===== src/rtl/link_piso_serializer_if.sv =====
// Handshake bundle for link_piso_serializer.
// Wide-word input side uses ready/valid. Slice output side uses valid/yumi.
// Signal names keep the _i/_o suffixes as seen from the serializer.
interface link_piso_serializer_if #(
  parameter int width_p = 8,
  parameter int els_p   = 4
);
  logic                       valid_i;
  logic [els_p*width_p-1:0]   data_i;
  logic                       ready_and_o;
  logic                       valid_o;
  logic [width_p-1:0]         data_o;
  logic                       yumi_i;

  // Serializer side.
  modport slave (
    input  valid_i, data_i, yumi_i,
    output ready_and_o, valid_o, data_o
  );

  // Word producer / slice consumer side.
  modport master (
    output valid_i, data_i, yumi_i,
    input  ready_and_o, valid_o, data_o
  );
endinterface


===== src/rtl/link_piso_serializer.sv =====
// link_piso_serializer: parallel-in/serial-out converter for the link upstream path.
// Captures one els_p*width_p word on a ready/valid handshake and emits it as
// els_p width_p-bit slices on a valid/yumi handshake. A new word can be taken in
// the same cycle the last slice is consumed, so back-to-back words leave no bubble.
// Optional macro LINK_PISO_CHECK_EN compiles in simulation-only protocol checks.
module link_piso_serializer #(
  parameter int width_p    = 8,
  parameter int els_p      = 4,
  parameter int hi_to_lo_p = 0
) (
  input logic                   clk_i,
  input logic                   reset_i,
  link_piso_serializer_if.slave link
);

  localparam int cnt_w_lp = (els_p > 1) ? $clog2(els_p) : 1;
  localparam logic [cnt_w_lp-1:0] cnt_last_lp = cnt_w_lp'(els_p - 1);

  typedef enum logic {
    ST_IDLE = 1'b0,
    ST_BUSY = 1'b1
  } state_e;

  state_e                          state_r, state_n;
  logic [cnt_w_lp-1:0]             cnt_r, cnt_n;
  logic [els_p-1:0][width_p-1:0]   data_r;

  logic busy_r;
  logic last;
  logic ready;
  logic accept;
  logic consume;

  assign busy_r  = (state_r == ST_BUSY);
  // With els_p=1 cnt_r never leaves 0, so last is constantly 1.
  assign last    = (cnt_r == cnt_last_lp);
  // yumi_i while idle is illegal and must not disturb state, hence the busy_r gate.
  assign consume = busy_r & link.yumi_i;
  // Combinational yumi_i -> ready path lets the next word refill as the last slice leaves.
  assign ready   = ~busy_r | (last & link.yumi_i);
  assign accept  = link.valid_i & ready;

  assign link.ready_and_o = ready;
  assign link.valid_o     = busy_r;

  // Slice select: slice order depends on hi_to_lo_p.
  if (els_p == 1) begin : g_single
    assign link.data_o = data_r[0];
  end else begin : g_multi
    logic [cnt_w_lp-1:0] sel;
    assign sel         = (hi_to_lo_p != 0) ? (cnt_last_lp - cnt_r) : cnt_r;
    assign link.data_o = data_r[sel];
  end

  // Next-state: advance on consume, wrap on last, accept overrides with a fresh word.
  // NOTE: every output of a combinational block gets a default first; any path that
  // leaves one unassigned would infer a latch.
  always_comb begin
    state_n = state_r;
    cnt_n   = cnt_r;
    if (consume) begin
      if (last) begin
        state_n = ST_IDLE;
        cnt_n   = '0;
      end else begin
        cnt_n   = cnt_r + 1'b1;
      end
    end
    if (accept) begin
      state_n = ST_BUSY;
      cnt_n   = '0;
    end
  end

  // State register: synchronous reset discards any partially sent word.
  // NOTE: sequential state uses non-blocking assignments so every register samples
  // pre-edge values regardless of statement or process order.
  always_ff @(posedge clk_i) begin
    if (reset_i) begin
      state_r <= ST_IDLE;
      cnt_r   <= '0;
    end else begin
      state_r <= state_n;
      cnt_r   <= cnt_n;
    end
  end

  // Word capture on an accepting cycle.
  // NOTE: the data holding register is deliberately not reset; it is only read while
  // busy, and busy is only set by a capture, so reset adds fanout for no benefit.
  always_ff @(posedge clk_i) begin
    if (accept) begin
      data_r <= link.data_i;
    end
  end

`ifdef LINK_PISO_CHECK_EN
  if (width_p < 1 || els_p < 1) begin : g_param_err
    $error("link_piso_serializer: width_p and els_p must both be >= 1");
  end

  // Protocol and counter-range checks, suppressed while reset is applied.
  always_ff @(posedge clk_i) begin
    if (!reset_i) begin
      if (link.yumi_i && !link.valid_o) begin
        $error("link_piso_serializer: yumi_i asserted while valid_o is low");
      end
      if (int'(cnt_r) >= els_p) begin
        $error("link_piso_serializer: slice counter out of range (%0d)", cnt_r);
      end
    end
  end
`endif

endmodule


===== src/flat_wrapper.sv =====
// flat-port wrapper written by rule: the top's interface ports become plain ports
module link_piso_serializer_flat 
#(
  parameter int width_p    = 8,
  parameter int els_p      = 4,
  parameter int hi_to_lo_p = 0
)
  (clk_i, reset_i, link_valid_i, link_data_i, link_yumi_i, link_ready_and_o, link_valid_o, link_data_o);
  link_piso_serializer_if #(.width_p(width_p), .els_p(els_p)) link_i ();
  input logic clk_i;
  input logic reset_i;
  input wire logic [$bits(link_i.valid_i)-1:0] link_valid_i;
  input wire logic [$bits(link_i.data_i)-1:0] link_data_i;
  input wire logic [$bits(link_i.yumi_i)-1:0] link_yumi_i;
  output wire logic [$bits(link_i.ready_and_o)-1:0] link_ready_and_o;
  output wire logic [$bits(link_i.valid_o)-1:0] link_valid_o;
  output wire logic [$bits(link_i.data_o)-1:0] link_data_o;
  assign link_i.valid_i = link_valid_i;
  assign link_i.data_i = link_data_i;
  assign link_i.yumi_i = link_yumi_i;
  assign link_ready_and_o = link_i.ready_and_o;
  assign link_valid_o = link_i.valid_o;
  assign link_data_o = link_i.data_o;
  link_piso_serializer #(.width_p(width_p), .els_p(els_p), .hi_to_lo_p(hi_to_lo_p)) u_core (.clk_i(clk_i), .reset_i(reset_i), .link(link_i));
endmodule

===== config.mk =====
export PLATFORM = asap7
export DESIGN_NAME = link_piso_serializer_flat
export DESIGN_NICKNAME = d
export VERILOG_FILES = /design/src/rtl/link_piso_serializer_if.sv /design/src/rtl/link_piso_serializer.sv /design/src/flat_wrapper.sv
export SDC_FILE = /design/constraint.sdc
export NUM_CORES = 1
export LEC_CHECK = 0
export ABC_AREA = 0
export ABC_CLOCK_PERIOD_IN_PS = 460
export CAP_MARGIN = 10
export CORE_AREA = 2 2 11.2 11.4
export CORNER = TC
export CTS_CLUSTER_SIZE = 28
export DETAILED_ROUTE_END_ITERATION = 10
export DIE_AREA = 0 0 13.2 13.4
export DONT_BUFFER_PORTS = 1
export PLACE_DENSITY_LB_ADDON = 0.25
export SYNTH_ARGS = -nofsm -noshare
export SYNTH_HDL_FRONTEND = slang
export SYNTH_SLANG_ARGS = --single-unit

===== constraint.sdc =====
# times in ps, capacitances in fF
create_clock -name clk_i -period 460 [get_ports clk_i]
set_input_delay 69 -clock clk_i [delete_from_list [all_inputs] [get_ports clk_i]]
set_output_delay 69 -clock clk_i [all_outputs]
set_load 10 [all_outputs]

==> results.toml, run 1 <==
[run_status]
status = "completed"

[place]
hpwl_after_dpl_microns = 394
gp_congestion = 0.528
port_buffers = 0
dpl_worst_slack_ps = 163
placed_cells = 258
postPlaceCellArea_sq_um = 25.1

[pwr]
leakage_nw = 20.7
power.density_cell_area_mw_per_mm2 = 9030
vdd.ir_drop.worst_v = 0.00206

[timing]
clock.fmax_mhz = 2780
finalSetupTns_ps = 0
timing_hold_violations_final = 0
final-setup-viol-count = 0
rsz0062_at_grt = "false"
period_share = 0.782
tightest_slew_ps = 127
post-route-worst-setup-slack_ps = 100
slew_viol_final = 0
skew_ps = 4.16
timing.slew.headroom = 0.604
timing.final.crit_period_ps = 360

[cells_and_area]
mostFrequentLayoutCell = "INVx1_ASAP7_75t_R"
final_net_count = 234
fin_area_sq_um = 26.2
final_cell_mix = "INVx1_ASAP7_75t_R, DFFHQNx1_ASAP7_75t_R, AND3x1_ASAP7_75t_R"
final_layout_size_suffix_gt1_frac = 0.276
num_antenna_cells = 0
fin_cells = 267
finalCoreUtilization = 0.312
area_delta_synth_final_pct = 6.21

[global_route]
grt_first_pass_wirelength_microns = 811
grt_pass1_vias = 1429
grt.total_usage = 0.0378
maximum_number_of_pins_on_one_net_before_global_route_repair = 36
globalRoute.totalOverflow = 0

[floorplan]
dieWidth_microns = 13.2
top_level_ports = 46
fp_rows = 34
start_util = 0.294
dieArea_sq_um = 177
die_y_microns = 13.4
fp.coreArea_sq_um = 83.8

[min_path]
timing.hold.worst_path_depth = 1
min-delay-path-class = "in2reg"

[route]
m4RoutedLength_microns = 73
wl_m2_microns = 224
routed_via_density = 5.91
drt.antenna.violating_nets = 0
detail_routed_net_length_per_standard_cell_microns = 2.06
remaining_drc_errors = 0
detail_route.iter0.violations = 41
finalWirelength_microns = 549
routed-wl-m3_microns = 205
first_pass_iters = 4
routed-via-count = 1578

[clock_network]
ctsHtreeMaxLevel = 2
clock_latency_ps = 53
clk_pin_slew_worst_paths_ps = 37
cts.sinks = 35
clock_tree.root_cell = "BUFx2_ASAP7_75t_R"
cts_setup_buffers = 0
cts_made_buffers = 5
clk_path_buf_depth = 2
tritoncts_clock_tree = "done"

[yosys]
ys_seq_area_frac = 0.414
total_standard_cell_area_after_synthesis_sq_um = 24.6
synth_largest_type_area_fraction = 0.414
synthesis.yosys.warnings = 1
synth_top_cells_by_area = "DFFHQNx1_ASAP7_75t_R, AO21x2_ASAP7_75t_R, AND3x1_ASAP7_75t_R"
synth_area_per_cell_sq_um = 0.121
post_synthesis_net_count = 240
netlist.top_cell.by_area = "DFFHQNx1_ASAP7_75t_R"
gate_count_after_technology_mapping = 204
postSynthRegisterBits = 35
synth.distinct_cells = 19

[worst_setup_path]
ff2ff_path_depth = 5
critical_path_peak_fanout = 11
setup.worst_path.class = "reg2out"
cp-end-kind = "output port"
critPathRequiredTime_ps = 391
critical_path_arrival_ps = 291
worstSetupStartpointType = "flop"
critical_path.max_stage_delay_ps = 92
critical-path-slowest-cell = "DFFHQNx1_ASAP7_75t_R"
crit_chain = "INVx2 -> OA211x2 -> AO21x1"

[run]
maxCapViolCount = 0
==> metrics by stage <==
step,total power [mW],hold WS [ps]
2_1_floorplan,0.168,63.7
3_3_place_gp,0.168,64.1
3_5_place_dp,0.168,64.5
4_1_cts,0.239,13.7
5_1_grt,0.244,10.0
6_report,0.236,15.2
==> power by group <==
part	internal, mW	total, mW	switching [mW]	leakage [nW]
Sequential	0.105	0.110	0.00582	8.02
Combinational	0.0214	0.0531	0.0316	11.3
Clock	0.0404	0.0728	0.0324	1.33
==> synthesized netlist by cell type <==
master / n
BUFx3_ASAP7_75t_R: 1
NAND2x1_ASAP7_75t_R: 8
AO21x2_ASAP7_75t_R: 29
NOR2x1_ASAP7_75t_R: 8
DFFHQNx1_ASAP7_75t_R: 35
AOI21x1_ASAP7_75t_R: 1
BUFx2_ASAP7_75t_R: 7
INVx1_ASAP7_75t_R: 36
AND4x2_ASAP7_75t_R: 1
BUFx6f_ASAP7_75t_R: 7
AO21x1_ASAP7_75t_R: 21
OA21x2_ASAP7_75t_R: 2
AO31x2_ASAP7_75t_R: 1
OR3x1_ASAP7_75t_R: 2
AND3x1_ASAP7_75t_R: 33
INVx2_ASAP7_75t_R: 2
OA211x2_ASAP7_75t_R: 8
BUFx4f_ASAP7_75t_R: 1
NAND2x2_ASAP7_75t_R: 1
==> repair_timing <==
item | CTS | global route
resized for setup | 0 | 0
hold endpoints to repair | 1 | 0
hold buffers | 1 | 0
==> worst max-delay path: cells and delay by family, from the launching register on <==
| kind | cells | cell delay, ps |
|---|---|---|
| buffers and inverters | 1 | 36 |
| AO/OA/AOI/OAI | 2 | 104 |
| flip-flops | 1 | 92 |
==> layout make-up <==
| type | instances | area, sq um |
|---|---|---|
| Fill cell | 411 | 57.6 |
| Multi-Input combinational cell | 115 | 11.0 |
| Sequential cell | 35 | 10.2 |
| Tap cell | 68 | 1.98 |
| Inverter | 38 | 1.69 |
| Clock buffer | 8 | 1.04 |
| Timing Repair Buffer | 3 | 0.248 |
==> cell families after synthesis <==
family	Yosys count	share of synthesized area
AO/OA/AOI/OAI	62	0.255
buffers and inverters	54	0.139
AND/OR/NAND/NOR	53	0.192
flip-flops	35	0.414
==> sequential cells by signal, indices dropped and copies added (netlist names) <==
name	count
u_core.data_r	32
u_core.cnt_r	2
u_core.link.valid_o	1
==> per-layer routing <==
| metal | up-vias | GRT usage | share of wire |
|---|---|---|---|
| M7 | - | 0 | 0 |
| M5 | 0 | 0.0257 | 0.082 |
| M4 | 27 | 0.0282 | 0.13 |
| M2 | 812 | 0.0790 | 0.41 |
| M1 | 653 | - | - |
| M3 | 86 | 0.0568 | 0.37 |
| M6 | 0 | 0 | 0 |
==> path summary, 6_finish.rpt <==
check,to,slack [ps],from
worst max-delay path,link_data_o[6],100,u_core.cnt_r[1]
worst min-delay path,u_core.data_r[1],15,link_data_i[1]
worst max register to register,u_core.data_r[7],154,u_core.cnt_r[1]
worst min register to register,u_core.data_r[7],66,u_core.data_r[7]
Note: power is estimated with default switching activity, not from simulation.
==> inputs of run 2 (changes only) <==
ABC_CLOCK_PERIOD_IN_PS = 330   (was 460)
clock period = 330 ps   (was 460 ps; I/O delays follow)
==> run 2 against run 1 <==
Die area is the same. Clock skew decreased by 0.49 ps. Setup slack worse by 80 ps. Cell count rose by 4.5%. Core utilization increased by 1.5 points. Flip-flop and latch count did not move. Register-to-register slack worse by 79 ps. Largest cell class unchanged.
==> results.toml, run 2 (synthesis gave the netlist of run 1 again) <==
[worst_setup_path]
cp-end-kind = "output port"
setup.worst_path.class = "reg2out"
critical_path_arrival_ps = 260
ff2ff_path_depth = 5
worstSetupStartpointType = "flop"
critPathRequiredTime_ps = 281
critical_path_peak_fanout = 26

[cells_and_area]
area_delta_synth_final_pct = 11.4
num_antenna_cells = 0
layout.filler_cells = 455
mostFrequentLayoutCell = "INVx1_ASAP7_75t_R"
largest_register = "u_core.data_r"
final_layout_size_suffix_gt1_frac = 0.318
final_net_count = 246
final_cell_mix = "INVx1_ASAP7_75t_R, DFFHQNx1_ASAP7_75t_R, AND3x1_ASAP7_75t_R"
fin_cells = 279
largest_register_ffs = 32

[timing]
period_share = 0.939
timing.slew.headroom = 0.602
clock.fmax_mhz = 3230
slew_viol_final = 0
skew_ps = 3.67
rsz0062_at_grt = "false"
timing_hold_violations_final = 0
timing.final.crit_period_ps = 310
tightest_slew_ps = 127
final-setup-viol-count = 0
finalSetupTns_ps = 0

[global_route]
grt.total_usage = 0.0382
globalRoute.totalOverflow = 0
maximum_number_of_pins_on_one_net_before_global_route_repair = 35
grt_pass1_vias = 1572
grt_first_pass_wirelength_microns = 841

[clock_network]
clk_pin_slew_worst_paths_ps = 32
cts.sinks = 35
ctsHtreeMaxLevel = 2
clk_path_buf_depth = 2
clock_latency_ps = 51
cts_made_buffers = 5
cts_setup_buffers = 0
tritoncts_clock_tree = "done"
clock_tree.root_cell = "BUFx2_ASAP7_75t_R"

[route]
routed_via_density = 5.60
detail_routed_net_length_per_standard_cell_microns = 1.93
finalWirelength_microns = 539
routed-via-count = 1562
detail_route.iter0.violations = 49
remaining_drc_errors = 0
first_pass_iters = 4
drt.antenna.violating_nets = 0

[floorplan]
top_level_ports = 46
fp_rows = 34
start_util = 0.294
dieArea_sq_um = 177
dieWidth_microns = 13.2
fp.coreArea_sq_um = 83.8
die_y_microns = 13.4

[place]
placed_cells = 269
port_buffers = 0
hpwl_after_dpl_microns = 401
gp_congestion = 0.521

[run]
maxCapViolCount = 0

[pwr]
vdd.ir_drop.worst_v = 0.00189
power.density_cell_area_mw_per_mm2 = 11600
design_power_total_mw = 0.319
leakage_nw = 22.7

[min_path]
timing.hold.worst_path_depth = 2
min-delay-path-class = "in2reg"

[run_status]
status = "completed"
==> run 2: where the power goes <==
group	internal (mW)	switching, mW
Sequential	0.146	0.00808
Combinational	0.0410	0.0460
Clock	0.0348	0.0429
Total	0.222	0.0970
==> run 2: repair_timing <==
action                                  in CTS  in global routing
hold endpoints to repair                     4                  0
gates resized for setup                      0                  4
endpoints found under the setup margin       0                  7
hold buffers                                 2                  0
==> run 2: layout make-up <==
cell class,instances,area [sq um],area share
clock buffers,7,0.685,0.0250
clock inverters,1,0.0729,0.00266
inverters,38,1.69,0.0616
flip-flops and latches,35,10.2,0.372
well taps,68,1.98,0.0722
repair buffers,15,1.81,0.0659
multi-input cells,115,11.0,0.401
==> run 2: worst max-delay path, stage by stage, from the launching register on <==
cell,delay (ps)
DFFHQNx1_ASAP7_75t_R,69
BUFx6f_ASAP7_75t_R,37
NAND2x1_ASAP7_75t_R,12
OA211x2_ASAP7_75t_R,36
AO21x1_ASAP7_75t_R,25
BUFx6f_ASAP7_75t_R,24
==> run 2: final timing paths <==
kind	slack (ps)	to	start
setup / recovery	20	link_data_o[6]	u_core.cnt_r[0]
hold / removal	4	u_core.link.valid_o	reset_i
setup reg to reg	75	u_core.data_r[23]	u_core.cnt_r[1]
hold reg to reg	65	u_core.data_r[7]	u_core.data_r[7]
==> run 2: stage by stage <==
stage	area [sq um]	setup WS (ps)	util	hold WS [ps]
after global placement	26.5	68.5	0.316	44.6
after detailed placement	26.5	66.3	0.316	44.7
final	27.5	20.0	0.328	3.63
after floorplan	24.6	78.2	-	44.2
after global routing	27.5	6.95	0.328	0.773
after CTS	27.4	2.58	0.327	0.453
==> run 2: metal layers <==
metal  up-vias  routed length, microns  share of wire  global-route usage
M1         677                       -              -                   -
M2         789                     220           0.41              0.0770
M3          69                     212           0.39              0.0629
M4          27                      68           0.13              0.0300
M5           0                      37          0.069              0.0202
M6           0                       0              0                   0
M7           -                       0              0                   0
==> inputs of run 3 (changes only) <==
CTS_BUF_LIST = BUFx4_ASAP7_75t_R BUFx8_ASAP7_75t_R BUFx16f_ASAP7_75t_R   (was not set)
==> run 3 against run 2 <==
Setup slack got worse by 6.5 ps. Power up 1.5%. Cell count unchanged. Non-clock buffer count is the same. Combinational power about the same. Sequential share of layout area is essentially flat. First-iteration DRC count is the same. Maximum frequency is 2.1% lower. Global-route usage stayed put. Die area stayed put. Flip-flop and latch count is the same.
==> results.toml, run 3 (synthesis gave the netlist of run 1 again) <==
[worst_setup_path]
worstSetupStartpointType = "flop"
worst_r2r_startpoint = "u_core.cnt_r[1]"
worstSetupStartpoint = "u_core.cnt_r[0]"
setup.worst_path.class = "reg2out"
cp-end-kind = "output port"
critPathRequiredTime_ps = 281
critical_path_arrival_ps = 267
critical_path_peak_fanout = 26

[run_status]
status = "completed"

[route]
routed-via-count = 1565
routed_via_density = 5.61
detail_route.iter0.violations = 49
first_pass_iters = 4
drt.antenna.violating_nets = 0
remaining_drc_errors = 0
finalWirelength_microns = 540
detail_routed_net_length_per_standard_cell_microns = 1.94

[clock_network]
clock_latency_ps = 54
clk_path_buf_depth = 2
cts_setup_buffers = 0
ctsHtreeMaxLevel = 2
cts_made_buffers = 5
clk_pin_slew_worst_paths_ps = 21
clock_tree.root_cell = "BUFx4_ASAP7_75t_R"
cts.sinks = 35
tritoncts_clock_tree = "done"

[timing]
clock.fmax_mhz = 3160
post-route-worst-setup-slack_ps = 13.5
timing.final.crit_period_ps = 317
period_share = 0.959
slew_viol_final = 0
timing.slew.headroom = 0.603
rsz0062_at_grt = "false"
skew_ps = 2.43
timing_hold_violations_final = 0
final-setup-viol-count = 0
tightest_slew_ps = 127
whs_ps = 4.02
finalSetupTns_ps = 0

[floorplan]
start_util = 0.294
top_level_ports = 46
dieArea_sq_um = 177
fp_rows = 34
dieWidth_microns = 13.2
fp.coreArea_sq_um = 83.8
die_y_microns = 13.4

[cells_and_area]
largest_register_ffs = 32
layout.filler_cells = 454
final_net_count = 246
seq_area_sq_um = 10.2
multi_input_area_sq_um = 11.0
final_layout_size_suffix_gt1_frac = 0.318
area_delta_synth_final_pct = 11.5
num_antenna_cells = 0
largest_register = "u_core.data_r"
final_cell_mix = "INVx1_ASAP7_75t_R, DFFHQNx1_ASAP7_75t_R, AND3x1_ASAP7_75t_R"
mostFrequentLayoutCell = "INVx1_ASAP7_75t_R"

[pwr]
power.density_cell_area_mw_per_mm2 = 11800
design_power_total_mw = 0.324
leakage_nw = 22.7
vdd.ir_drop.worst_v = 0.00206

[global_route]
grt_pass1_vias = 1572
grt.total_usage = 0.0382
globalRoute.totalOverflow = 0
grt_first_pass_wirelength_microns = 841
maximum_number_of_pins_on_one_net_before_global_route_repair = 35

[place]
port_buffers = 0
gp_congestion = 0.521
dpl_worst_slack_ps = 66.3
hpwl_after_dpl_microns = 401

[run]
maxCapViolCount = 0

[min_path]
holdCritStartpoint = "reset_i"
min-delay-path-class = "in2reg"
## run 3: path summary, 6_finish.rpt
| check | end | slack [ps] | depth (start not counted) |
|---|---|---|---|
| max | link_data_o[6] | 13 | 5 |
| min | u_core.link.valid_o | 4 | 2 |
| max reg2reg | u_core.data_r[23] | 79 | 5 |
| min reg2reg | u_core.data_r[7] | 66 | 2 |
## run 3: layout make-up
type / instances / area share
clock buffer: 6 / 0.0249
clock inverter: 2 / 0.00477
timing repair buffer: 15 / 0.0647
sequential: 35 / 0.371
tap: 68 / 0.0721
inverter: 38 / 0.0615
multi-input combinational: 115 / 0.401
## run 3: stage by stage
stage,area [sq um],cells,utilization
4_1_cts,27.5,279,0.328
3_3_place_gp,26.5,269,0.316
2_1_floorplan,24.6,204,-
6_report,27.5,279,0.328
3_5_place_dp,26.5,269,0.316
5_1_grt,27.5,279,0.328
## run 3: routing by layer
| metal | up-vias | routed length [microns] | GRT usage |
|---|---|---|---|
| M3 | 71 | 213 | 0.0629 |
| M7 | - | 0 | 0 |
| M2 | 790 | 220 | 0.0770 |
| M6 | 0 | 0 | 0 |
| M1 | 677 | - | - |
| M5 | 0 | 38 | 0.0202 |
| M4 | 27 | 68 | 0.0300 |
## run 3: repair_timing
item / 4_1_cts / 5_1_grt
hold endpoints to repair: 3 / 0
endpoints found under the setup margin: 0 / 6
hold buffers: 2 / 0
resized for setup: 0 / 3
## run 3: where the power goes
part | total [mW] | internal, mW | switching (mW) | leakage, nW
logic | 0.0870 | 0.0409 | 0.0460 | 13.7
registers | 0.154 | 0.146 | 0.00804 | 8.02
clock network | 0.0821 | 0.0395 | 0.0427 | 0.964
total | 0.324 | 0.227 | 0.0967 | 22.7
## run 3: worst max-delay path, cell delays in order, from the launching register on
cell	delay, ps
DFFHQNx1_ASAP7_75t_R	63
BUFx5_ASAP7_75t_R	46
NAND2x1_ASAP7_75t_R	12
OA211x2_ASAP7_75t_R	36
AO21x1_ASAP7_75t_R	25
BUFx6f_ASAP7_75t_R	24
